The PDK used here is IHP SG13G2 with a modified .lib file: the timing, capacitance and power values were changed, while the .lef, .gds and wire RC files are unchanged. All results below are for the modified .lib, and differ from what the original PDK gives.

### src/rtl/snn_pkg.sv
// Shared spiking-network types and widths used by recurrent_layer and its readout stages.
package snn_pkg;
  localparam int N_NEURON = 4;
  localparam int V_W      = 8;
  localparam int W_W      = 8;
  localparam int CNT_W    = 5;

  typedef enum logic {
    IDLE  = 1'b0,
    ACCUM = 1'b1
  } dec_state_t;

  function automatic int idx_width(input int n);
    return (n > 1) ? $clog2(n) : 1;
  endfunction
endpackage

### src/rtl/spike_argmax.sv
// Combinational winner pick: highest count among active lanes, lowest index on ties.
module spike_argmax #(
  parameter int N     = 4,
  parameter int CNT_W = 5,
  parameter int ID_W  = 2
) (
  input  logic [N*CNT_W-1:0] i_counts,
  input  logic [N-1:0]       i_active,
  output logic [ID_W-1:0]    o_winner_id,
  output logic               o_winner_valid
);
  logic [CNT_W-1:0] w_best;
  logic             w_found;

  // Strict greater-than keeps the earliest lane on equal counts.
  always_comb begin
    w_best  = '0;
    w_found = 1'b0;
    o_winner_id = '0;
    for (int i = 0; i < N; i++) begin
      if (i_active[i] && (!w_found || i_counts[i*CNT_W +: CNT_W] > w_best)) begin
        w_best      = i_counts[i*CNT_W +: CNT_W];
        w_found     = 1'b1;
        o_winner_id = ID_W'(i);
      end
    end
    o_winner_valid = w_found;
  end
endmodule

### src/rtl/spike_window_decoder.sv
// Windowed spike counter for recurrent_layer output: per-lane saturating counts,
// threshold mask and winner presented on valid/ready, with sticky overrun on dropped results.
module spike_window_decoder
  import snn_pkg::*;
#(
  parameter int N_NEURON = snn_pkg::N_NEURON,
  parameter int WIN_LEN  = 16,
  parameter int CNT_W    = snn_pkg::CNT_W,
  parameter int FIRE_TH  = 4,
  parameter int ID_W     = snn_pkg::idx_width(N_NEURON),
  parameter int PW       = $clog2(WIN_LEN)
) (
  input  logic                      clk,
  input  logic                      rst,
  input  logic [N_NEURON-1:0]       spike_in,
  input  logic                      enable,
  input  logic                      clear,
  input  logic                      out_ready,
  output logic                      out_valid,
  output logic [N_NEURON*CNT_W-1:0] spike_count,
  output logic [N_NEURON-1:0]       active_mask,
  output logic [ID_W-1:0]           winner_id,
  output logic                      winner_valid,
  output logic [PW-1:0]             win_pos,
  output logic                      overrun
);
  localparam logic [CNT_W-1:0] CNT_MAX = '1;

  dec_state_t                r_state, w_state_nxt;
  logic                      w_sample, w_close;
  logic [CNT_W-1:0]          r_cnt     [N_NEURON];
  logic [CNT_W-1:0]          w_cnt_inc [N_NEURON];
  logic [N_NEURON*CNT_W-1:0] w_cnt_flat;
  logic [N_NEURON-1:0]       w_active;
  logic [PW-1:0]             r_win_pos;
  logic [ID_W-1:0]           w_win_id;
  logic                      w_win_vld;
  logic                      r_out_valid, r_overrun, r_winner_valid;
  logic [N_NEURON*CNT_W-1:0] r_spike_count;
  logic [N_NEURON-1:0]       r_active_mask;
  logic [ID_W-1:0]           r_winner_id;

  always_comb begin
    w_state_nxt = r_state;
    w_sample    = 1'b0;
    case (r_state)
      IDLE: if (enable) begin
        w_state_nxt = ACCUM;
        w_sample    = 1'b1;
      end
      ACCUM: if (enable) w_sample = 1'b1;
             else        w_state_nxt = IDLE;
      default: w_state_nxt = IDLE;
    endcase
  end

  always_ff @(posedge clk or posedge rst) begin
    if (rst) r_state <= IDLE;
    else     r_state <= w_state_nxt;
  end

  // Incremented view includes this cycle's sample so a closing window counts it.
  always_comb begin
    w_cnt_flat = '0;
    w_active   = '0;
    for (int i = 0; i < N_NEURON; i++) begin
      w_cnt_inc[i] = (spike_in[i] && r_cnt[i] != CNT_MAX) ? r_cnt[i] + CNT_W'(1) : r_cnt[i];
      w_cnt_flat[i*CNT_W +: CNT_W] = w_cnt_inc[i];
      w_active[i] = (w_cnt_inc[i] >= CNT_W'(FIRE_TH));
    end
  end

  assign w_close = w_sample && !clear && (r_win_pos == PW'(WIN_LEN - 1));

  spike_argmax #(.N(N_NEURON), .CNT_W(CNT_W), .ID_W(ID_W)) u_argmax (
    .i_counts       (w_cnt_flat),
    .i_active       (w_active),
    .o_winner_id    (w_win_id),
    .o_winner_valid (w_win_vld)
  );

  always_ff @(posedge clk or posedge rst) begin
    if (rst) begin
      r_win_pos <= '0;
      for (int i = 0; i < N_NEURON; i++) r_cnt[i] <= '0;
    end else if (clear || w_close) begin
      r_win_pos <= '0;
      for (int i = 0; i < N_NEURON; i++) r_cnt[i] <= '0;
    end else if (w_sample) begin
      r_win_pos <= r_win_pos + PW'(1);
      for (int i = 0; i < N_NEURON; i++) r_cnt[i] <= w_cnt_inc[i];
    end
  end

  always_ff @(posedge clk or posedge rst) begin
    if (rst) begin
      r_out_valid    <= 1'b0;
      r_overrun      <= 1'b0;
      r_spike_count  <= '0;
      r_active_mask  <= '0;
      r_winner_id    <= '0;
      r_winner_valid <= 1'b0;
    end else begin
      if (w_close) begin
        r_out_valid    <= 1'b1;
        r_spike_count  <= w_cnt_flat;
        r_active_mask  <= w_active;
        r_winner_id    <= w_win_id;
        r_winner_valid <= w_win_vld;
      end else if (r_out_valid && out_ready) begin
        r_out_valid <= 1'b0;
      end
      if (clear)                                       r_overrun <= 1'b0;
      else if (w_close && r_out_valid && !out_ready)   r_overrun <= 1'b1;
    end
  end

  assign out_valid    = r_out_valid;
  assign spike_count  = r_spike_count;
  assign active_mask  = r_active_mask;
  assign winner_id    = r_winner_id;
  assign winner_valid = r_winner_valid;
  assign win_pos      = r_win_pos;
  assign overrun      = r_overrun;
endmodule

### config.mk
export PLATFORM = ihp-sg13g2
export DESIGN_NAME = spike_window_decoder
export DESIGN_NICKNAME = d
export VERILOG_FILES = /design/src/rtl/snn_pkg.sv /design/src/rtl/spike_argmax.sv /design/src/rtl/spike_window_decoder.sv
export SDC_FILE = /design/constraint.sdc
export NUM_CORES = 1
export LEC_CHECK = 0
export BUFFER_PORTS_ARGS = -buffer_cell sg13g2_buf_2
export CAP_MARGIN = 5
export CORE_MARGIN = 24
export CORE_UTILIZATION = 58
export CTS_BUF_LIST = sg13g2_buf_8 sg13g2_buf_16
export DETAILED_ROUTE_END_ITERATION = 10
export GPL_TIMING_DRIVEN = 0
export LIB_FILES = /design/modified/sg13g2_stdcell_typ_1p20V_25C.lib
export PLACE_DENSITY = 0.82
export SLEW_MARGIN = 30
export SYNTH_ARGS = -nofsm -noshare
export SYNTH_HDL_FRONTEND = slang
export SYNTH_SLANG_ARGS = --single-unit
### constraint.sdc
create_clock -name clk -period 1.4 [get_ports clk]
set_input_delay 0.07 -clock clk [delete_from_list [all_inputs] [get_ports clk]]
set_output_delay 0.07 -clock clk [all_outputs]
set_load 0.02 [all_outputs]
### ihp-sg13g2_excerpts/config.mk
# Some lines of ihp-sg13g2/config.mk
# The design's config.mk overrides what is set with ?=.
export DONT_USE_CELLS += \
sg13g2_lgcp_1 \
sg13g2_sighold \
sg13g2_slgcp_1 \
sg13g2_dfrbp_2
export IO_PLACER_V ?= Metal2
export IO_PLACER_H ?= Metal3
export CORE_MARGIN ?= 17.5
export PLACE_DENSITY ?= 0.65
export MIN_ROUTING_LAYER    ?= Metal2
export MAX_ROUTING_LAYER    ?= Metal5
### ihp-sg13g2_excerpts/tech.lef
# Some lines of ihp-sg13g2/lef/sg13g2_tech.lef
LAYER Metal2
  TYPE ROUTING ;
  DIRECTION VERTICAL ;
  PITCH 0.48 ;
  WIDTH 0.20 ;
END Metal2
LAYER Metal3
  TYPE ROUTING ;
  DIRECTION HORIZONTAL ;
  PITCH 0.42 ;
  WIDTH 0.20 ;
END Metal3
LAYER Metal4
  TYPE ROUTING ;
  DIRECTION VERTICAL ;
  PITCH 0.48 ;
  WIDTH 0.20 ;
END Metal4
LAYER Metal5
  TYPE ROUTING ;
  DIRECTION HORIZONTAL ;
  PITCH 0.42 ;
  WIDTH 0.20 ;
END Metal5
# Some lines of ihp-sg13g2/lef/sg13g2_stdcell.lef
SITE CoreSite
  CLASS CORE ;
  SIZE 0.48 BY 3.78 ;
END CoreSite
### ihp-sg13g2_excerpts/setRC.tcl
# Some lines of ihp-sg13g2/setRC.tcl
# kohm/um and pF/um, for estimates until the routed wires are extracted.
set_layer_rc -layer Metal2 -resistance 2.53519E-03 -capacitance 1.69121E-04
set_layer_rc -layer Metal3 -resistance 1.54329E-03 -capacitance 1.82832E-04
set_layer_rc -layer Metal4 -resistance 6.31424E-04 -capacitance 1.66454E-04
set_layer_rc -layer Metal5 -resistance 6.84051E-04 -capacitance 8.57431E-05
set_wire_rc -signal -resistance 2.07259E-03 -capacitance 1.73072E-04
set_wire_rc -clock -resistance 2.48603E-03 -capacitance 1.44812E-04
### ihp-sg13g2_excerpts/modified/cells.lib
/* Modified .lib (not the original IHP SG13G2 values) */
/* An excerpt, not the whole library; the values are the modified ones that the flow read. It holds,
   for a selection of cell families, the type with the most total area after synthesis of the first
   run. It also covers part of the worst setup path after layout of the first run. Delay tables are
   given for some arcs of that path, cut to the rows and columns near its slews and loads. Of an
   arc's conditions, only those that set its delay on the path are kept. Further tables are
   examples, with their first few index points only. Everything else is left out. */
/* /design/modified/sg13g2_stdcell_typ_1p20V_25C.lib (modified) */
library (sg13g2_stdcell_typ_1p20V_25C) {
  delay_model : table_lookup;
  capacitive_load_unit (1,pf);
  leakage_power_unit : "1pW";
  time_unit : "1ns";
  voltage_unit : "1V";
  nom_voltage : 1.2;
  power_lut_template (POWER_7x7ds1) {
    variable_1 : input_transition_time;
    variable_2 : total_output_net_capacitance;
  }
  lu_table_template (TIMING_DELAY_7x7ds1) {
    variable_1 : input_net_transition;
    variable_2 : total_output_net_capacitance;
  }
  power_lut_template (passive_POWER_7x1ds1) {
    variable_1 : input_transition_time;
  }
  cell (sg13g2_a21oi_1) {
    area : 9.072;
    cell_leakage_power : 83.5682;
    pin (Y) {
      direction : "output";
      function : "!((A1*A2)+B1)";
    }
    pin (A1) {
      direction : "input";
      capacitance : 0.00265225;
      rise_capacitance : 0.00262761;
      fall_capacitance : 0.00267689;
    }
    pin (A2) {
      direction : "input";
      capacitance : 0.00268355;
      rise_capacitance : 0.00272432;
      fall_capacitance : 0.00264278;
    }
    pin (B1) {
      direction : "input";
      capacitance : 0.0025329;
      rise_capacitance : 0.00259494;
      fall_capacitance : 0.00247086;
    }
  }
  cell (sg13g2_a221oi_1) {
    area : 14.5152;
    pin (Y) {
      direction : "output";
      function : "!((A1*A2)+(B1*B2)+C1)";
      timing () {
        related_pin : "A2";
        timing_sense : negative_unate;
        timing_type : combinational;
        when : "(A1 * B1 * !B2 * !C1)";
        cell_rise (TIMING_DELAY_7x7ds1) {
          index_1 ("0.0186, 0.0966, 0.174");
          index_2 ("0.001, 0.0234");
          values ( \
            "0.0842209, 0.225978", \
            "0.10571, 0.24836", \
            "0.120309, 0.264988" \
          );
        }
      }
    }
    pin (A1) {
      direction : "input";
      capacitance : 0.00261056;
      rise_capacitance : 0.0025883;
      fall_capacitance : 0.00263283;
    }
    pin (A2) {
      direction : "input";
      capacitance : 0.00264217;
      rise_capacitance : 0.00268467;
      fall_capacitance : 0.00259969;
    }
    pin (B1) {
      direction : "input";
      capacitance : 0.00257359;
      rise_capacitance : 0.00256626;
      fall_capacitance : 0.00258091;
    }
    pin (B2) {
      direction : "input";
      capacitance : 0.00265812;
      rise_capacitance : 0.00271502;
      fall_capacitance : 0.00260123;
    }
    pin (C1) {
      direction : "input";
      capacitance : 0.00251319;
      rise_capacitance : 0.00258137;
      fall_capacitance : 0.00244502;
    }
  }
  cell (sg13g2_and2_1) {
    area : 9.072;
    cell_leakage_power : 67.4289;
    pin (X) {
      direction : "output";
      function : "(A*B)";
      timing () {
        related_pin : "B";
        timing_sense : positive_unate;
        timing_type : combinational;
        cell_fall (TIMING_DELAY_7x7ds1) {
          index_1 ("0.0186, 0.0966");
          index_2 ("0.001, 0.0234");
          values ( \
            "0.0700471, 0.13448", \
            "0.110997, 0.176719" \
          );
        }
      }
    }
    pin (A) {
      direction : "input";
      capacitance : 0.00272054;
      rise_capacitance : 0.00272248;
      fall_capacitance : 0.00271859;
    }
    pin (B) {
      direction : "input";
      capacitance : 0.00271365;
      rise_capacitance : 0.00277077;
      fall_capacitance : 0.00265653;
    }
  }
  cell (sg13g2_buf_1) {
    area : 7.2576;
    cell_leakage_power : 51.849;
    pin (X) {
      direction : "output";
      function : "A";
    }
    pin (A) {
      direction : "input";
      capacitance : 0.00187861;
      rise_capacitance : 0.00190297;
      fall_capacitance : 0.00185426;
    }
  }
  cell (sg13g2_buf_2) {
    area : 9.072;
    pin (X) {
      direction : "output";
      function : "A";
      timing () {
        related_pin : "A";
        timing_sense : positive_unate;
        timing_type : combinational;
        cell_fall (TIMING_DELAY_7x7ds1) {
          index_1 ("0.0186, 0.0966");
          index_2 ("0.001, 0.0468");
          values ( \
            "0.0421229, 0.0845719", \
            "0.0671568, 0.110503" \
          );
        }
      }
    }
    pin (A) {
      direction : "input";
      capacitance : 0.00217399;
      rise_capacitance : 0.00221029;
      fall_capacitance : 0.00213768;
    }
  }
  cell (sg13g2_dfrbpq_1) {
    area : 48.9888;
    cell_leakage_power : 260.363;
    pin (Q) {
      direction : "output";
      function : "IQ";
    }
    pin (CLK) {
      direction : "input";
      capacitance : 0.00204956;
      rise_capacitance : 0.00219732;
      fall_capacitance : 0.00187718;
      internal_power () {
        rise_power (passive_POWER_7x1ds1) {
          index_1 ("0.0186, 0.0966");
          values ( \
            "0.0151341, 0.0146049" \
          );
        }
      }
    }
    pin (D) {
      direction : "input";
      capacitance : 0.00105052;
      rise_capacitance : 0.00104305;
      fall_capacitance : 0.00105799;
    }
    pin (RESET_B) {
      direction : "input";
      capacitance : 0.00376413;
      rise_capacitance : 0.00377148;
      fall_capacitance : 0.003758;
    }
    ff (IQ,IQN) {
      clear : "RESET_B'";
      clocked_on : "CLK";
      next_state : "D";
    }
  }
  cell (sg13g2_dfrbpq_2) {
    area : 50.8032;
    pin (Q) {
      direction : "output";
      function : "IQ";
      timing () {
        related_pin : "CLK";
        timing_sense : non_unate;
        timing_type : rising_edge;
        cell_rise (TIMING_DELAY_7x7ds1) {
          index_1 ("0.0186, 0.0966, 0.174");
          index_2 ("0.001, 0.0468");
          values ( \
            "0.123934, 0.177041", \
            "0.151721, 0.204821", \
            "0.170729, 0.223817" \
          );
        }
      }
    }
    pin (CLK) {
      direction : "input";
      capacitance : 0.0020565;
      rise_capacitance : 0.00220451;
      fall_capacitance : 0.00188383;
    }
    pin (D) {
      direction : "input";
      capacitance : 0.00105323;
      rise_capacitance : 0.00104586;
      fall_capacitance : 0.0010606;
    }
    pin (RESET_B) {
      direction : "input";
      capacitance : 0.00379673;
      rise_capacitance : 0.0038044;
      fall_capacitance : 0.00379035;
    }
    ff (IQ,IQN) {
      clear : "RESET_B'";
      clocked_on : "CLK";
      next_state : "D";
    }
  }
  cell (sg13g2_inv_1) {
    area : 5.4432;
    cell_leakage_power : 49.1425;
    pin (Y) {
      direction : "output";
      function : "!(A)";
      timing () {
        related_pin : "A";
        timing_sense : negative_unate;
        timing_type : combinational;
        cell_rise (TIMING_DELAY_7x7ds1) {
          index_1 ("0.0186, 0.0966");
          index_2 ("0.001, 0.0234");
          values ( \
            "0.0230325, 0.0950845", \
            "0.0446134, 0.142664" \
          );
        }
      }
    }
    pin (A) {
      direction : "input";
      capacitance : 0.00237998;
      rise_capacitance : 0.00242294;
      fall_capacitance : 0.00233704;
    }
  }
  cell (sg13g2_mux2_1) {
    area : 18.144;
    cell_leakage_power : 93.6088;
    pin (X) {
      direction : "output";
      function : "(!S*A0)+(S*A1)";
      timing () {
        related_pin : "S";
        timing_sense : negative_unate;
        timing_type : combinational;
        when : "(A0 * !A1)";
        cell_fall (TIMING_DELAY_7x7ds1) {
          index_1 ("0.0186, 0.0966");
          index_2 ("0.001, 0.0234, 0.039");
          values ( \
            "0.0956388, 0.141232, 0.16616", \
            "0.118674, 0.164218, 0.18923" \
          );
        }
      }
    }
    pin (A0) {
      direction : "input";
      capacitance : 0.00286397;
      rise_capacitance : 0.0029077;
      fall_capacitance : 0.00282022;
    }
    pin (A1) {
      direction : "input";
      capacitance : 0.00297115;
      rise_capacitance : 0.00301471;
      fall_capacitance : 0.00292759;
    }
    pin (S) {
      direction : "input";
      capacitance : 0.00520182;
      rise_capacitance : 0.00524949;
      fall_capacitance : 0.00515415;
    }
  }
  cell (sg13g2_nand2_1) {
    area : 7.2576;
    cell_leakage_power : 56.8719;
    pin (Y) {
      direction : "output";
      function : "!(A*B)";
      internal_power () {
        related_pin : "B";
        rise_power (POWER_7x7ds1) {
          index_1 ("0.0186, 0.0966, 0.174");
          index_2 ("0.001, 0.0234, 0.039");
          values ( \
            "0.00163043, 0.00175375, 0.00173312", \
            "0.00150292, 0.00163996, 0.00164431", \
            "0.00160016, 0.00158842, 0.00161944" \
          );
        }
      }
    }
    pin (A) {
      direction : "input";
      capacitance : 0.00202015;
      rise_capacitance : 0.00204935;
      fall_capacitance : 0.00199095;
    }
    pin (B) {
      direction : "input";
      capacitance : 0.00208468;
      rise_capacitance : 0.00216722;
      fall_capacitance : 0.00200214;
    }
  }
  cell (sg13g2_nand3_1) {
    area : 9.072;
    pin (Y) {
      direction : "output";
      function : "!(A*B*C)";
      timing () {
        related_pin : "C";
        timing_sense : negative_unate;
        timing_type : combinational;
        cell_fall (TIMING_DELAY_7x7ds1) {
          index_1 ("0.0186, 0.0966");
          index_2 ("0.001, 0.0234");
          values ( \
            "0.0377197, 0.127059", \
            "0.0547093, 0.147684" \
          );
        }
      }
    }
    pin (A) {
      direction : "input";
      capacitance : 0.00201584;
      rise_capacitance : 0.00204102;
      fall_capacitance : 0.00199066;
    }
    pin (B) {
      direction : "input";
      capacitance : 0.00210664;
      rise_capacitance : 0.00218044;
      fall_capacitance : 0.00203285;
    }
    pin (C) {
      direction : "input";
      capacitance : 0.00208542;
      rise_capacitance : 0.00217017;
      fall_capacitance : 0.00200066;
    }
  }
  cell (sg13g2_nor2_1) {
    area : 7.2576;
    cell_leakage_power : 42.291;
    pin (Y) {
      direction : "output";
      function : "!(A+B)";
    }
    pin (A) {
      direction : "input";
      capacitance : 0.00264539;
      rise_capacitance : 0.0026206;
      fall_capacitance : 0.00267019;
    }
    pin (B) {
      direction : "input";
      capacitance : 0.00253958;
      rise_capacitance : 0.00260371;
      fall_capacitance : 0.00247545;
    }
  }
  cell (sg13g2_nor2_2) {
    area : 10.8864;
    pin (Y) {
      direction : "output";
      function : "!(A+B)";
      timing () {
        related_pin : "A";
        timing_sense : negative_unate;
        timing_type : combinational;
        cell_rise (TIMING_DELAY_7x7ds1) {
          index_1 ("0.0186, 0.0966, 0.174");
          index_2 ("0.001, 0.0234");
          values ( \
            "0.0393946, 0.106203", \
            "0.0627281, 0.136898", \
            "0.0745904, 0.16073" \
          );
        }
      }
    }
    pin (A) {
      direction : "input";
      capacitance : 0.00504889;
      rise_capacitance : 0.00500911;
      fall_capacitance : 0.00508866;
    }
    pin (B) {
      direction : "input";
      capacitance : 0.00487576;
      rise_capacitance : 0.00500347;
      fall_capacitance : 0.00474803;
    }
  }
  cell (sg13g2_o21ai_1) {
    area : 9.072;
    cell_leakage_power : 79.7832;
    pin (Y) {
      direction : "output";
      function : "!((A1+A2)*B1)";
      timing () {
        related_pin : "A2";
        timing_sense : negative_unate;
        timing_type : combinational;
        cell_fall (TIMING_DELAY_7x7ds1) {
          index_1 ("0.0186, 0.0966");
          index_2 ("0.001, 0.0234");
          values ( \
            "0.0279189, 0.0949078", \
            "0.0444216, 0.119806" \
          );
        }
      }
      internal_power () {
        related_pin : "B1";
        rise_power (POWER_7x7ds1) {
          index_1 ("0.0186, 0.0966, 0.174");
          index_2 ("0.001, 0.0234");
          values ( \
            "0.00208863, 0.002722", \
            "0.00189948, 0.00243091", \
            "0.00208235, 0.00225251" \
          );
        }
      }
    }
    pin (A1) {
      direction : "input";
      capacitance : 0.0030344;
      rise_capacitance : 0.00311776;
      fall_capacitance : 0.00295103;
    }
    pin (A2) {
      direction : "input";
      capacitance : 0.00300654;
      rise_capacitance : 0.00317479;
      fall_capacitance : 0.00283829;
    }
    pin (B1) {
      direction : "input";
      capacitance : 0.00288867;
      rise_capacitance : 0.00296966;
      fall_capacitance : 0.00280768;
    }
  }
  cell (sg13g2_or2_1) {
    area : 9.072;
    cell_leakage_power : 45.958;
    pin (X) {
      direction : "output";
      function : "(A+B)";
      timing () {
        related_pin : "A";
        timing_sense : positive_unate;
        timing_type : combinational;
        cell_rise (TIMING_DELAY_7x7ds1) {
          index_1 ("0.0186, 0.0966");
          index_2 ("0.001, 0.0234");
          values ( \
            "0.0417114, 0.0905323", \
            "0.0692125, 0.118421" \
          );
        }
      }
    }
    pin (A) {
      direction : "input";
      capacitance : 0.00195031;
      rise_capacitance : 0.00194285;
      fall_capacitance : 0.00195777;
    }
    pin (B) {
      direction : "input";
      capacitance : 0.00181472;
      rise_capacitance : 0.00185568;
      fall_capacitance : 0.00177376;
    }
  }
  cell (sg13g2_xor2_1) {
    area : 14.5152;
    cell_leakage_power : 77.6231;
    pin (X) {
      direction : "output";
      function : "(A^B)";
      timing () {
        related_pin : "A";
        timing_sense : non_unate;
        timing_type : combinational;
        cell_rise (TIMING_DELAY_7x7ds1) {
          index_1 ("0.0186, 0.0966, 0.174");
          index_2 ("0.001, 0.0234, 0.039");
          values ( \
            "0.0463937, 0.150627, 0.222016", \
            "0.0689983, 0.176776, 0.248397", \
            "0.0828315, 0.198788, 0.271009" \
          );
        }
      }
    }
    pin (A) {
      direction : "input";
      capacitance : 0.00603253;
      rise_capacitance : 0.00610433;
      fall_capacitance : 0.00596072;
    }
    pin (B) {
      direction : "input";
      capacitance : 0.00539239;
      rise_capacitance : 0.00547761;
      fall_capacitance : 0.00530717;
    }
  }
}
(results with the modified .lib)
* The excerpt's cells in the synthesized netlist of the first run
** Instances and area
- dfrbpq_1 :: count 53, area of all instances 2596.4 um^2
- o21ai_1 :: count 44, area of all instances 399.2 um^2
- nand2_1 :: count 44, area of all instances 319.3 um^2
- a21oi_1 :: count 26, area of all instances 235.9 um^2
- mux2_1 :: count 10, area of all instances 181.4 um^2
- nor2_1 :: count 25, area of all instances 181.4 um^2
- nand3_1 :: count 15, area of all instances 136.1 um^2
- a221oi_1 :: count 9, area of all instances 130.6 um^2
- and2_1 :: count 11, area of all instances 99.8 um^2
- inv_1 :: count 18, area of all instances 98.0 um^2
- buf_1 :: count 10, area of all instances 72.6 um^2
- xor2_1 :: count 4, area of all instances 58.1 um^2
- or2_1 :: count 4, area of all instances 36.3 um^2
- nor2_2 :: count 3, area of all instances 32.7 um^2
- buf_2 :: count 1, area of all instances 9.1 um^2
- other types (18) :: count 70, area of all instances 790.7 um^2
- all cells :: count 347, area of all instances 5377.5 um^2

* Cell delays on the worst setup path of the routed design of the first run
Extracted parasitics: loads include the wires, and delays are computed at the effective capacitance, not at the whole load.
** Start of the path
- Path type :: register to register
- Launch clock arrival :: 0.1091 ns
** Arc by arc
- dfrbpq_2 :: timing arc CLK->Q, edge in and out rise->rise, wire delay to the input 0.0000 ns, slew at the input 0.0197 ns, fanout 3, output load 0.0099 pF, arc delay 0.1347 ns
- and3_2 :: timing arc B->X, edge in and out rise->rise, wire delay to the input 0.0001 ns, slew at the input 0.0256 ns, fanout 2, output load 0.0098 pF, arc delay 0.1608 ns
- nand3_1 :: timing arc C->Y, edge in and out rise->fall, wire delay to the input 0.0001 ns, slew at the input 0.0520 ns, fanout 3, output load 0.0106 pF, arc delay 0.0840 ns
- and2_1 :: timing arc B->X, edge in and out fall->fall, wire delay to the input 0.0001 ns, slew at the input 0.0759 ns, fanout 2, output load 0.0069 pF, arc delay 0.1174 ns
- a221oi_1 :: timing arc A2->Y, edge in and out fall->rise, wire delay to the input 0.0000 ns, slew at the input 0.0372 ns, fanout 2, output load 0.0073 pF, arc delay 0.1295 ns
- a221oi_1 :: timing arc A1->Y, edge in and out rise->fall, wire delay to the input 0.0001 ns, slew at the input 0.1111 ns, fanout 1, output load 0.0037 pF, arc delay 0.0745 ns
- buf_2 :: timing arc A->X, edge in and out fall->fall, wire delay to the input 0.0000 ns, slew at the input 0.0591 ns, fanout 3, output load 0.0147 pF, arc delay 0.0679 ns
- nor2_2 :: timing arc A->Y, edge in and out fall->rise, wire delay to the input 0.0002 ns, slew at the input 0.0246 ns, fanout 4, output load 0.0123 pF, arc delay 0.0752 ns
- buf_1 :: timing arc A->X, edge in and out rise->rise, wire delay to the input 0.0002 ns, slew at the input 0.0722 ns, fanout 2, output load 0.0102 pF, arc delay 0.0687 ns
- mux2_1 :: timing arc S->X, edge in and out rise->fall, wire delay to the input 0.0001 ns, slew at the input 0.0353 ns, fanout 1, output load 0.0053 pF, arc delay 0.1093 ns
- a21o_1 :: timing arc A2->X, edge in and out fall->fall, wire delay to the input 0.0001 ns, slew at the input 0.0284 ns, fanout 2, output load 0.0086 pF, arc delay 0.0898 ns
- a21o_2 :: timing arc A2->X, edge in and out fall->fall, wire delay to the input 0.0001 ns, slew at the input 0.0302 ns, fanout 2, output load 0.0092 pF, arc delay 0.1024 ns
- buf_1 :: timing arc A->X, edge in and out fall->fall, wire delay to the input 0.0001 ns, slew at the input 0.0276 ns, fanout 2, output load 0.0062 pF, arc delay 0.0478 ns
- a21oi_1 :: timing arc A2->Y, edge in and out fall->rise, wire delay to the input 0.0000 ns, slew at the input 0.0198 ns, fanout 1, output load 0.0044 pF, arc delay 0.0534 ns
- o21ai_1 :: timing arc A2->Y, edge in and out rise->fall, wire delay to the input 0.0000 ns, slew at the input 0.0491 ns, fanout 1, output load 0.0048 pF, arc delay 0.0462 ns
** End of the path
- Arrival time :: 1.4723 ns
- Data required time :: 1.4197 ns
- Slack :: -0.0526 ns

(results with the modified .lib)
==> out/summary.txt, run 1 <==
share of post-route cells with drive strength above 1: 16.19%
cell count after synthesis: 347
Final WS setup: -0.05258 ns
Critical Path RT: 1.42 ns
footprint of the multi-input gates: 2587 sq um
port bufs: 40
CP max FO: 4
global-route wire length before repair: 17,650 um
CTS max path bufs: 2
CTS tree: done
Fin. Hold Viols: 0
syn_nets: 356
Starting Density: 61.75%
Yosys top cell area share: 48.28%
maximum vdd drop: 0.009180 V
maxcap violations: 0
Static Leak: 121.5 nW
CTS H-tree depth: 3
Ys Warns: 1
Fill cells: 403
Cell Area, Placed: 5886 sq um
worst hold stages: 2
status: complete, but fails checks
WL/cell: 24.92 um
hold slack: 0.05742 ns
fin crit share: 103.8%
area of the core: 8709 sq um
Cell Area, Synth: 5378 sq um
Worst-Margin Slew: 0.4157 ns
Crit Path Category: reg -> reg
die area: 20,820 sq um
Nets: 465
die width: 144.3 um
Metal4 WL: 779 um
clock slew at reported path FFs: 0.02 ns
slew margin rel.: 83.42%
worst r2r src: r_cnt[15]
grt ovf: 0
worst setup path start: r_cnt[15]
synth unique cells: 33
initial antenna violation count: 0
CTS root buffer: buf_8
Finish-stage setup viols: 2
Syn Area/Cell: 15.50 sq um
Metal2 wire length: 5432 um
RSZ-0062 raised after global routing: yes
synth top area cells: dfrbpq_1 48%, o21ai_1 7.4%, nand2_1 5.9%
antenna cells: 0
final instance area: 6421 sq um
Register Area: 2604 sq um
top-level I/O count: 42
Util after Layout: 73.73%
Row Count: 24
Final min period: 1.453 ns
TritonRoute pass-1 iters: 4
gr usage total: 7.244%
Well-Tap Cells: 0
number of hold buffers added after CTS: 0
Worst Hold Class: in -> reg
dpl hpwl: 8311 um
First DRT Iteration DRCs: 263
arrival time worst endpoint: 1.47 ns
Inserted Clock Buffers: 9
RePlAce Congestion: 0.4854
max frequency: 0.6884 GHz
failing checks: setup timing
Area growth syn-to-layout: 19.40%
DIE HEIGHT: 144.3 um
Routed Antenna Nets: 0
critical path launch point type: flip-flop
Final Max Tran Viols: 0
reg2reg path depth: 14
WL final: 11,390 um
post-synth top area cell: dfrbpq_1
largest net degree at the start of global routing: 9
DR vias: 2,965
CP endpoint kind: flip-flop
vias in the first global route: 2,786
Seq cells post-synth: 53
hold path startpoint: clear
routed wl Metal3: 5131 um
Seq/Total Area, Yosys: 48.28%
PwrDens: 601.2 nW/um^2
DRC: 0
Worst-Skew Late Latency: 0.11 ns
vias per cell: 6.488
TritonCTS Sinks: 53
max-fanout violation count: 0
final clock skew: 0.002330 ns
==> routing by layer <==
metal	GRT usage (%)	part of all wire, %
Metal2	17.48	48
Metal3	12.07	45
Metal4	0	6.8
Metal5	0	0.40
==> cell usage in the layout, fill, tap and decap left out, drive strengths merged <==
cell	count
a21o	9
nor2	28
a22oi	10
nand3	15
nand2	44
o21ai	44
nor3	7
nand3b	3
dfrbpq	53
mux2	12
and2	13
and3	1
or3	1
xor2	4
nor2b	7
and4	2
a221oi	9
xnor2	1
nor4	2
or2	4
a21oi	26
nand4	6
nand2b	16
buf	119
inv	21
==> power breakdown <==
group	internal, mW	switching [mW]	total [mW]
Sequential	2.84	0.0115	2.85
Clock	0.545	0.303	0.847
Combinational	0.0627	0.0979	0.161
==> path summary, 6_finish.rpt <==
kind	to	slack, ns
min	win_pos[2]	0.06
max	winner_id[0]	-0.05
max in group asynchronous	active_mask[1]	0.87
max reg2reg	winner_id[0]	-0.05
min reg2reg	active_mask[0]	0.19
min in group asynchronous	spike_count[5]	0.33
==> flip-flops by register name (all words and copies together), names as in the netlist <==
signal	count
active_mask	4
out_valid	1
overrun	1
r_cnt	20
spike_count	20
win_pos	4
winner_id	2
winner_valid	1
==> stage by stage <==
step | setup slack [ns] | power, mW | cells | TNS [ns]
2_1_floorplan | 0.09817 | 2.957 | 347 | 0
3_3_place_gp | -0.05140 | 3.000 | 387 | -0.09251
3_5_place_dp | -0.1239 | 3.012 | 407 | -0.2462
4_1_cts | 0.002738 | 3.866 | 440 | 0
5_1_grt | -0.1366 | 3.953 | 457 | -0.2558
6_report | -0.05258 | 3.860 | 457 | -0.07393
==> layout make-up <==
class / count / area share [%]
buffer: 12 / 1.639
multi-input combinational: 264 / 40.29
inverter: 18 / 1.526
sequential: 53 / 40.55
clock buffer: 9 / 3.306
clock inverter: 3 / 0.2543
timing repair buffer: 98 / 12.43
==> cells by family (layout without fill, tap and decap cells) <==
group           after synthesis  count (layout)  share of synthesized area (%)
compound gates               98              98                          18.45
xor+xnor                      5               5                          1.350
buf+inv                      30             140                          3.779
flops                        53              53                          48.28
mux                          12              12                          4.116
simple gates                149             149                          24.02
==> critical path: stages (launching register included) <==
cell	delay, ns
dfrbpq_2	0.13
and3_2	0.16
nand3_1	0.08
and2_1	0.12
a221oi_1	0.13
a221oi_1	0.07
buf_2	0.07
nor2_2	0.08
buf_1	0.07
mux2_1	0.11
a21o_1	0.09
a21o_2	0.10
buf_1	0.05
a21oi_1	0.05
o21ai_1	0.05
==> Yosys cell counts (all sizes together) <==
cell	count
a22oi	10
nor3	7
nor4	2
o21ai	44
xnor2	1
or3	1
and4	2
nand3b	3
a21oi	26
nand2	44
and3	1
dfrbpq	53
and2	13
nor2b	7
a21o	9
nand2b	16
or2	4
buf	12
inv	18
a221oi	9
xor2	4
nand4	6
mux2	12
nor2	28
nand3	15
==> what timing repair did <==
item	CTS	global route
setup buffers	21	18
pin swaps	10	15
gates resized for setup	4	6
setup endpoints to repair	2	2
(Power assumes the default switching activity.)
==> run 2: changes to the inputs <==
==> constraint.sdc (replaced) <==
create_clock -name clk -period 1.4 [get_ports clk]
set_input_delay 0.28 -clock clk [delete_from_list [all_inputs] [get_ports clk]]
set_output_delay 0.28 -clock clk [all_outputs]
set_load 0.02 [all_outputs]
(results with the modified .lib)
==> run 2 against run 1 <==
Net effect: the run still ends with setup timing unresolved; non-clock buffer count is 5 lower; setup slack worse by 0.026 ns; via count is 0.98% higher; cell count is 1.1% lower; first-iteration DRC count is 11% higher; maximum frequency is 1.7% lower; total power hardly changed; die area stayed put; highest routed layer unchanged.
==> out/summary.txt, run 2 (synthesis gave the netlist of run 1 again) <==
hold slack: 0.1928 ns (+0.1354 ns)
DRC: 0 (unchanged)
arrival time worst endpoint: 1.50 ns (+0.03 ns)
Worst-Skew Late Latency: 0.11 ns (about the same)
Worst-Margin Slew: 0.4420 ns (+0.02622 ns)
die area: 20,820 sq um (unchanged)
final clock skew: 0.001911 ns (-0.0004183 ns)
total negative setup slack: -0.1371 ns (-0.06313 ns)
TritonRoute pass-1 iters: 4 (unchanged)
die width: 144.3 um (unchanged)
Fin. Hold Viols: 0 (unchanged)
global-route wire length before repair: 17,830 um (+1.1%)
Final WS setup: -0.07809 ns (-0.02551 ns)
Final Max Tran Viols: 0 (unchanged)
Inserted Clock Buffers: 9 (unchanged)
port bufs: 40 (unchanged)
slew margin rel.: 82.37% (-1.0 points)
RePlAce Congestion: 0.4935 (+1.7%)
max-fanout violation count: 0 (unchanged)
Starting Density: 61.75% (unchanged)
grt ovf: 0 (unchanged)
CTS max path bufs: 2 (unchanged)
Critical Path RT: 1.42 ns (about the same)
Worst Hold Class: reg -> reg
commonest non-fill, non-tap cell in the layout: buf_1
largest net degree at the start of global routing: 9 (unchanged)
Fill cells: 403 (unchanged)
footprint of the multi-input gates: 2600 sq um (+0.49%)
DR vias: 2,994 (+0.98%)
clock slew at reported path FFs: 0.02 ns (about the same)
initial antenna violation count: 0 (unchanged)
Routed Antenna Nets: 0 (unchanged)
Metal2 wire length: 5582 um (+2.8%)
Nets: 460 (-1.1%)
WL/cell: 25.74 um (+3.3%)
Static Leak: 118.1 nW (-2.8%)
CTS tree: done
RSZ-0062 raised after global routing: yes
maxcap violations: 0 (unchanged)
worst hold stages: 2 (unchanged)
most frequent cells in the layout: 59 x buf_1, 48 x dfrbpq_1, 44 x nand2_1, 44 x o21ai_1, 42 x buf_2
share of post-route cells with drive strength above 1: 17.04% (+0.84 points)
Row Count: 24 (unchanged)
failing checks: setup timing
vias per cell: 6.624 (+2.1%)
vias in the first global route: 2,846 (+2.2%)
WL final: 11,630 um (+2.2%)
antenna cells: 0 (unchanged)
area of the core: 8709 sq um (unchanged)
CTS root buffer: buf_8
DIE HEIGHT: 144.3 um (unchanged)
dpl hpwl: 8625 um (+3.8%)
Area growth syn-to-layout: 20.31%
reg2reg path depth: 14 (unchanged)
CP max FO: 4 (unchanged)
maximum vdd drop: 0.005513 V (-40%)
TritonCTS Sinks: 53 (unchanged)
CP endpoint kind: flip-flop
Well-Tap Cells: 0 (unchanged)
Metal4 WL: 785 um (+0.77%)
Finish-stage setup viols: 2 (unchanged)
Register Area: 2605 sq um (about the same)
fin crit share: 105.6% (+1.8 points)
top-level I/O count: 42 (unchanged)
PwrDens: 596.7 nW/um^2 (-0.76%)
Crit Path Category: in -> reg
First DRT Iteration DRCs: 292 (+11%)
max frequency: 0.6765 GHz (-1.7%)
gr usage total: 7.417% (+0.17 points)
Final min period: 1.478 ns (+0.02551 ns)
critical path launch point type: input pin
number of hold buffers added after CTS: 0 (unchanged)
CTS H-tree depth: 3 (unchanged)
Setup WS pre-CTS: -0.2352 ns (-0.1113 ns)
status: complete, but fails checks
routed wl Metal3: 5223 um (+1.8%)
==> run 2: metal layers <==
layer / GRT usage [%] / vias up / part of all wire (%)
Metal1: - / 1467 / -
Metal3: 11.95 / 114 / 45
Metal5: 0 / - / 0.36
Metal4: 0.4927 / 2 / 6.7
Metal2: 17.93 / 1411 / 48
==> run 2: area by class of cell <==
class / count / area share, %
multi-input cells: 264 / 40.19
clock buffers: 9 / 3.281
clock inverters: 3 / 0.2524
plain buffers: 12 / 1.626
inverters: 18 / 1.514
repair buffers: 93 / 12.87
flip-flops and latches: 53 / 40.27
==> run 2: critical path: stages <==
cell	delay, ns
buf_16	0.03
and3_2	0.16
nand3_1	0.08
and2_1	0.11
a221oi_1	0.14
a221oi_1	0.09
o21ai_1	0.13
buf_1	0.07
buf_1	0.04
a21oi_1	0.05
or2_1	0.08
a21o_2	0.09
buf_1	0.05
a21oi_1	0.05
o21ai_1	0.05
==> run 2: path summary, 6_finish.rpt <==
| path | from | endpoint | slack [ns] |
|---|---|---|---|
| worst max-delay path | spike_in[0] | winner_id[0] | -0.08 |
| worst min-delay path | spike_count[4] | spike_count[4] | 0.19 |
| worst max register to register | r_cnt[15] | winner_id[0] | -0.04 |
| worst min register to register | spike_count[4] | spike_count[4] | 0.19 |
| max in group asynchronous | rst | spike_count[4] | 0.68 |
| min in group asynchronous | rst | spike_count[14] | 0.42 |
==> run 2: per-stage QoR <==
| stage | utilization, % | cells | total power [mW] | cell area (sq um) |
|---|---|---|---|---|
| after floorplan | - | 347 | 2.957 | 5378 |
| after global placement | 65.92 | 387 | 3.000 | 5741 |
| after detailed placement | 67.58 | 407 | 3.013 | 5886 |
| after CTS | 71.58 | 429 | 3.867 | 6234 |
| after global routing | 74.29 | 452 | 3.961 | 6470 |
| final | 74.29 | 452 | 3.860 | 6470 |
==> run 2: report_power, final <==
part | internal, mW | total [mW] | switching (mW)
clock network | 0.544 | 0.842 | 0.297
registers | 2.84 | 2.85 | 0.0129
logic | 0.0719 | 0.164 | 0.0920
==> run 2: repair_timing <==
action	in CTS	in global routing
gates resized for setup	5	13
setup endpoints to repair	2	2
setup buffers	10	23
pin swaps	8	14
==> run 3: changes to the inputs <==
--- a/config.mk
+++ b/config.mk
@@ -5,15 +5,15 @@
 export SDC_FILE = /design/constraint.sdc
 export NUM_CORES = 1
 export LEC_CHECK = 0
-export BUFFER_PORTS_ARGS = -buffer_cell sg13g2_buf_2
 export CAP_MARGIN = 5
 export CORE_MARGIN = 24
-export CORE_UTILIZATION = 58
+export CORE_UTILIZATION = 62
 export CTS_BUF_LIST = sg13g2_buf_8 sg13g2_buf_16
 export DETAILED_ROUTE_END_ITERATION = 10
+export DONT_BUFFER_PORTS = 1
 export GPL_TIMING_DRIVEN = 0
 export LIB_FILES = /design/modified/sg13g2_stdcell_typ_1p20V_25C.lib
-export PLACE_DENSITY = 0.82
+export PLACE_DENSITY = 0.81
 export SLEW_MARGIN = 30
 export SYNTH_ARGS = -nofsm -noshare
 export SYNTH_HDL_FRONTEND = slang
(results with the modified .lib)
==> run 3 against run 2 <==
Net effect: the flow still finishes with violations (setup timing); setup slack better by 0.045 ns; flip-flop and latch count unchanged; critical path type is now reg -> reg; sequential power about the same; sequential share of layout area up 3.0 points.
==> out/summary.txt, run 3 (synthesis gave the netlist of run 1 again) <==
Worst Hold Class: reg -> reg
Final WS setup: -0.03343 ns (+0.04466 ns)
worst setup path start: r_cnt[15]
CP endpoint kind: flip-flop
antenna cells: 0 (unchanged)
DR vias: 2,786 (-6.9%)
Worst-Skew Late Latency: 0.11 ns (about the same)
PwrDens: 636.9 nW/um^2 (+6.7%)
grt Metal3 use: 12.26% (+0.31 points)
share of post-route cells with drive strength above 1: 8.273% (-8.8 points)
Fill cells: 363 (-9.9%)
vias in the first global route: 2,596 (-8.8%)
dpl hpwl: 8284 um (-4.0%)
reg2reg setup slack: -0.03 ns (about the same)
WL final: 11,120 um (-4.4%)
commonest non-fill, non-tap cell in the layout: buf_1
slew margin rel.: 84.19% (+1.8 points)
failing checks: setup timing
vias per cell: 6.779 (+2.3%)
DRC: 0 (unchanged)
global-route wire length before repair: 17,340 um (-2.8%)
WL/cell: 27.05 um (+5.1%)
Fin. Hold Viols: 0 (unchanged)
Final Instance Count excl. Fillers: 411 (-9.1%)
die width: 141.1 um (-2.2%)
Final min period: 1.433 ns (-0.04466 ns)
worst r2r src: r_cnt[15]
Inserted Clock Buffers: 9 (unchanged)
CTS H-tree depth: 3 (unchanged)
Row Count: 23 (-4.2%)
grt Metal4 use: 0.09350% (-0.40 points)
initial antenna violation count: 0 (unchanged)
grt ovf: 0 (unchanged)
largest net degree at the start of global routing: 9 (unchanged)
CTS tree: done
status: complete, but fails checks
Crit Path Category: reg -> reg
Critical Path RT: 1.42 ns (about the same)
arrival time worst endpoint: 1.46 ns (-0.04 ns)
most frequent cells in the layout: 58 x buf_1, 48 x dfrbpq_1, 44 x nand2_1, 44 x o21ai_1
hold path startpoint: r_cnt[0]
maxcap violations: 0 (unchanged)
Nets: 419 (-8.9%)
maximum vdd drop: 0.01054 V (+91%)
Well-Tap Cells: 0 (unchanged)
Metal2 GRT Util: 19.40% (+1.5 points)
Worst-Margin Slew: 0.3965 ns (-0.04545 ns)
Final Max Tran Viols: 0 (unchanged)
Area growth syn-to-layout: 12.01%
fin crit share: 102.4% (-3.2 points)
Register Area: 2605 sq um (unchanged)
Routed Antenna Nets: 0 (unchanged)
Final Power: 3.836 mW (-0.62%)
CTS max path bufs: 2 (unchanged)
Static Leak: 110.3 nW (-6.6%)
clock slew at reported path FFs: 0.02 ns (about the same)
DIE HEIGHT: 141.1 um (-2.2%)
max-fanout violation count: 0 (unchanged)
CTS root buffer: buf_8
TritonRoute pass-1 iters: 4 (unchanged)
CP max FO: 7 (+3)
TritonCTS Sinks: 53 (unchanged)
final clock skew: 0.002434 ns (+0.0005228 ns)
top-level I/O count: 42 (unchanged)
Util after Layout: 74.41% (+0.11 points)
Finish-stage setup viols: 2 (unchanged)
port bufs: 0 (-100%)
area of the core: 8096 sq um (-7.0%)
die area: 19,920 sq um (-4.3%)
max frequency: 0.6976 GHz (+3.1%)
gr usage total: 7.734% (+0.32 points)
placed cells: 368 (-9.6%)
gr busiest metal: Metal2
First DRT Iteration DRCs: 271 (-7.2%)
RePlAce Congestion: 0.4985 (+1.0%)
footprint of the multi-input gates: 2587 sq um (-0.49%)
Starting Density: 66.43% (+4.7 points)
Setup WS pre-CTS: -0.1838 ns (+0.05141 ns)
critical path launch point type: flip-flop
RSZ-0062 raised after global routing: yes
run 3: worst paths after layout:
path                                     end  depth (start not counted)
worst max register to register  winner_id[0]                         15
min in group asynchronous       winner_id[0]                          3
max in group asynchronous         win_pos[1]                          4
worst min-delay path                r_cnt[0]                          2
worst max-delay path            winner_id[0]                         15
worst min register to register      r_cnt[0]                          2
run 3: worst max-delay path: stages (launching register included):
cell and delay, ns:
dfrbpq_2 0.15, and3_2 0.17, nand3_1 0.08, and2_1 0.12, a221oi_1 0.12, a221oi_1 0.07, buf_2 0.06, buf_1 0.05
nor2_2 0.08, buf_2 0.07, nor3_1 0.03, a21o_1 0.08, a221oi_1 0.06, o21ai_1 0.06, o21ai_1 0.08, o21ai_1 0.04
run 3: through the flow:
stage | TNS, ns | hold WS (ns) | cell area [sq um]
final | -0.05800 | 0.2172 | 6024
after global routing | -0.2358 | 0.2353 | 6024
after CTS | -0.0007933 | 0.2175 | 5891
after detailed placement | -0.3587 | 0.2147 | 5530
after global placement | -5.592 | 0.2017 | 5378
after floorplan | 0 | 0.1925 | 5378
run 3: what timing repair did:
item	in CTS	in global routing
setup endpoints to repair	2	2
gates resized for setup	6	4
setup buffers	16	15
cloned	0	0
hold buffers	0	0
pin swaps	10	12
run 3: metal layers:
layer | wire [um] | part of all wire (%)
Metal5 | 116 | 1.0
Metal2 | 5437 | 49
Metal3 | 4906 | 44
Metal4 | 658 | 5.9
run 3: area by class of cell:
cell class                 count  share of cell area (%)
buffer                        12                   1.747
clock buffer                   9                   3.524
clock inverter                 3                  0.2711
inverter                      18                   1.627
multi-input combinational    264                   42.95
sequential                    53                   43.25
timing repair buffer          52                   6.627
run 3: power breakdown:
part           internal (mW)  switching, mW  total (mW)
Sequential              2.84         0.0171        2.86
Combinational         0.0538         0.0829       0.137
Clock                  0.544          0.296       0.841
Total                   3.44          0.396        3.84
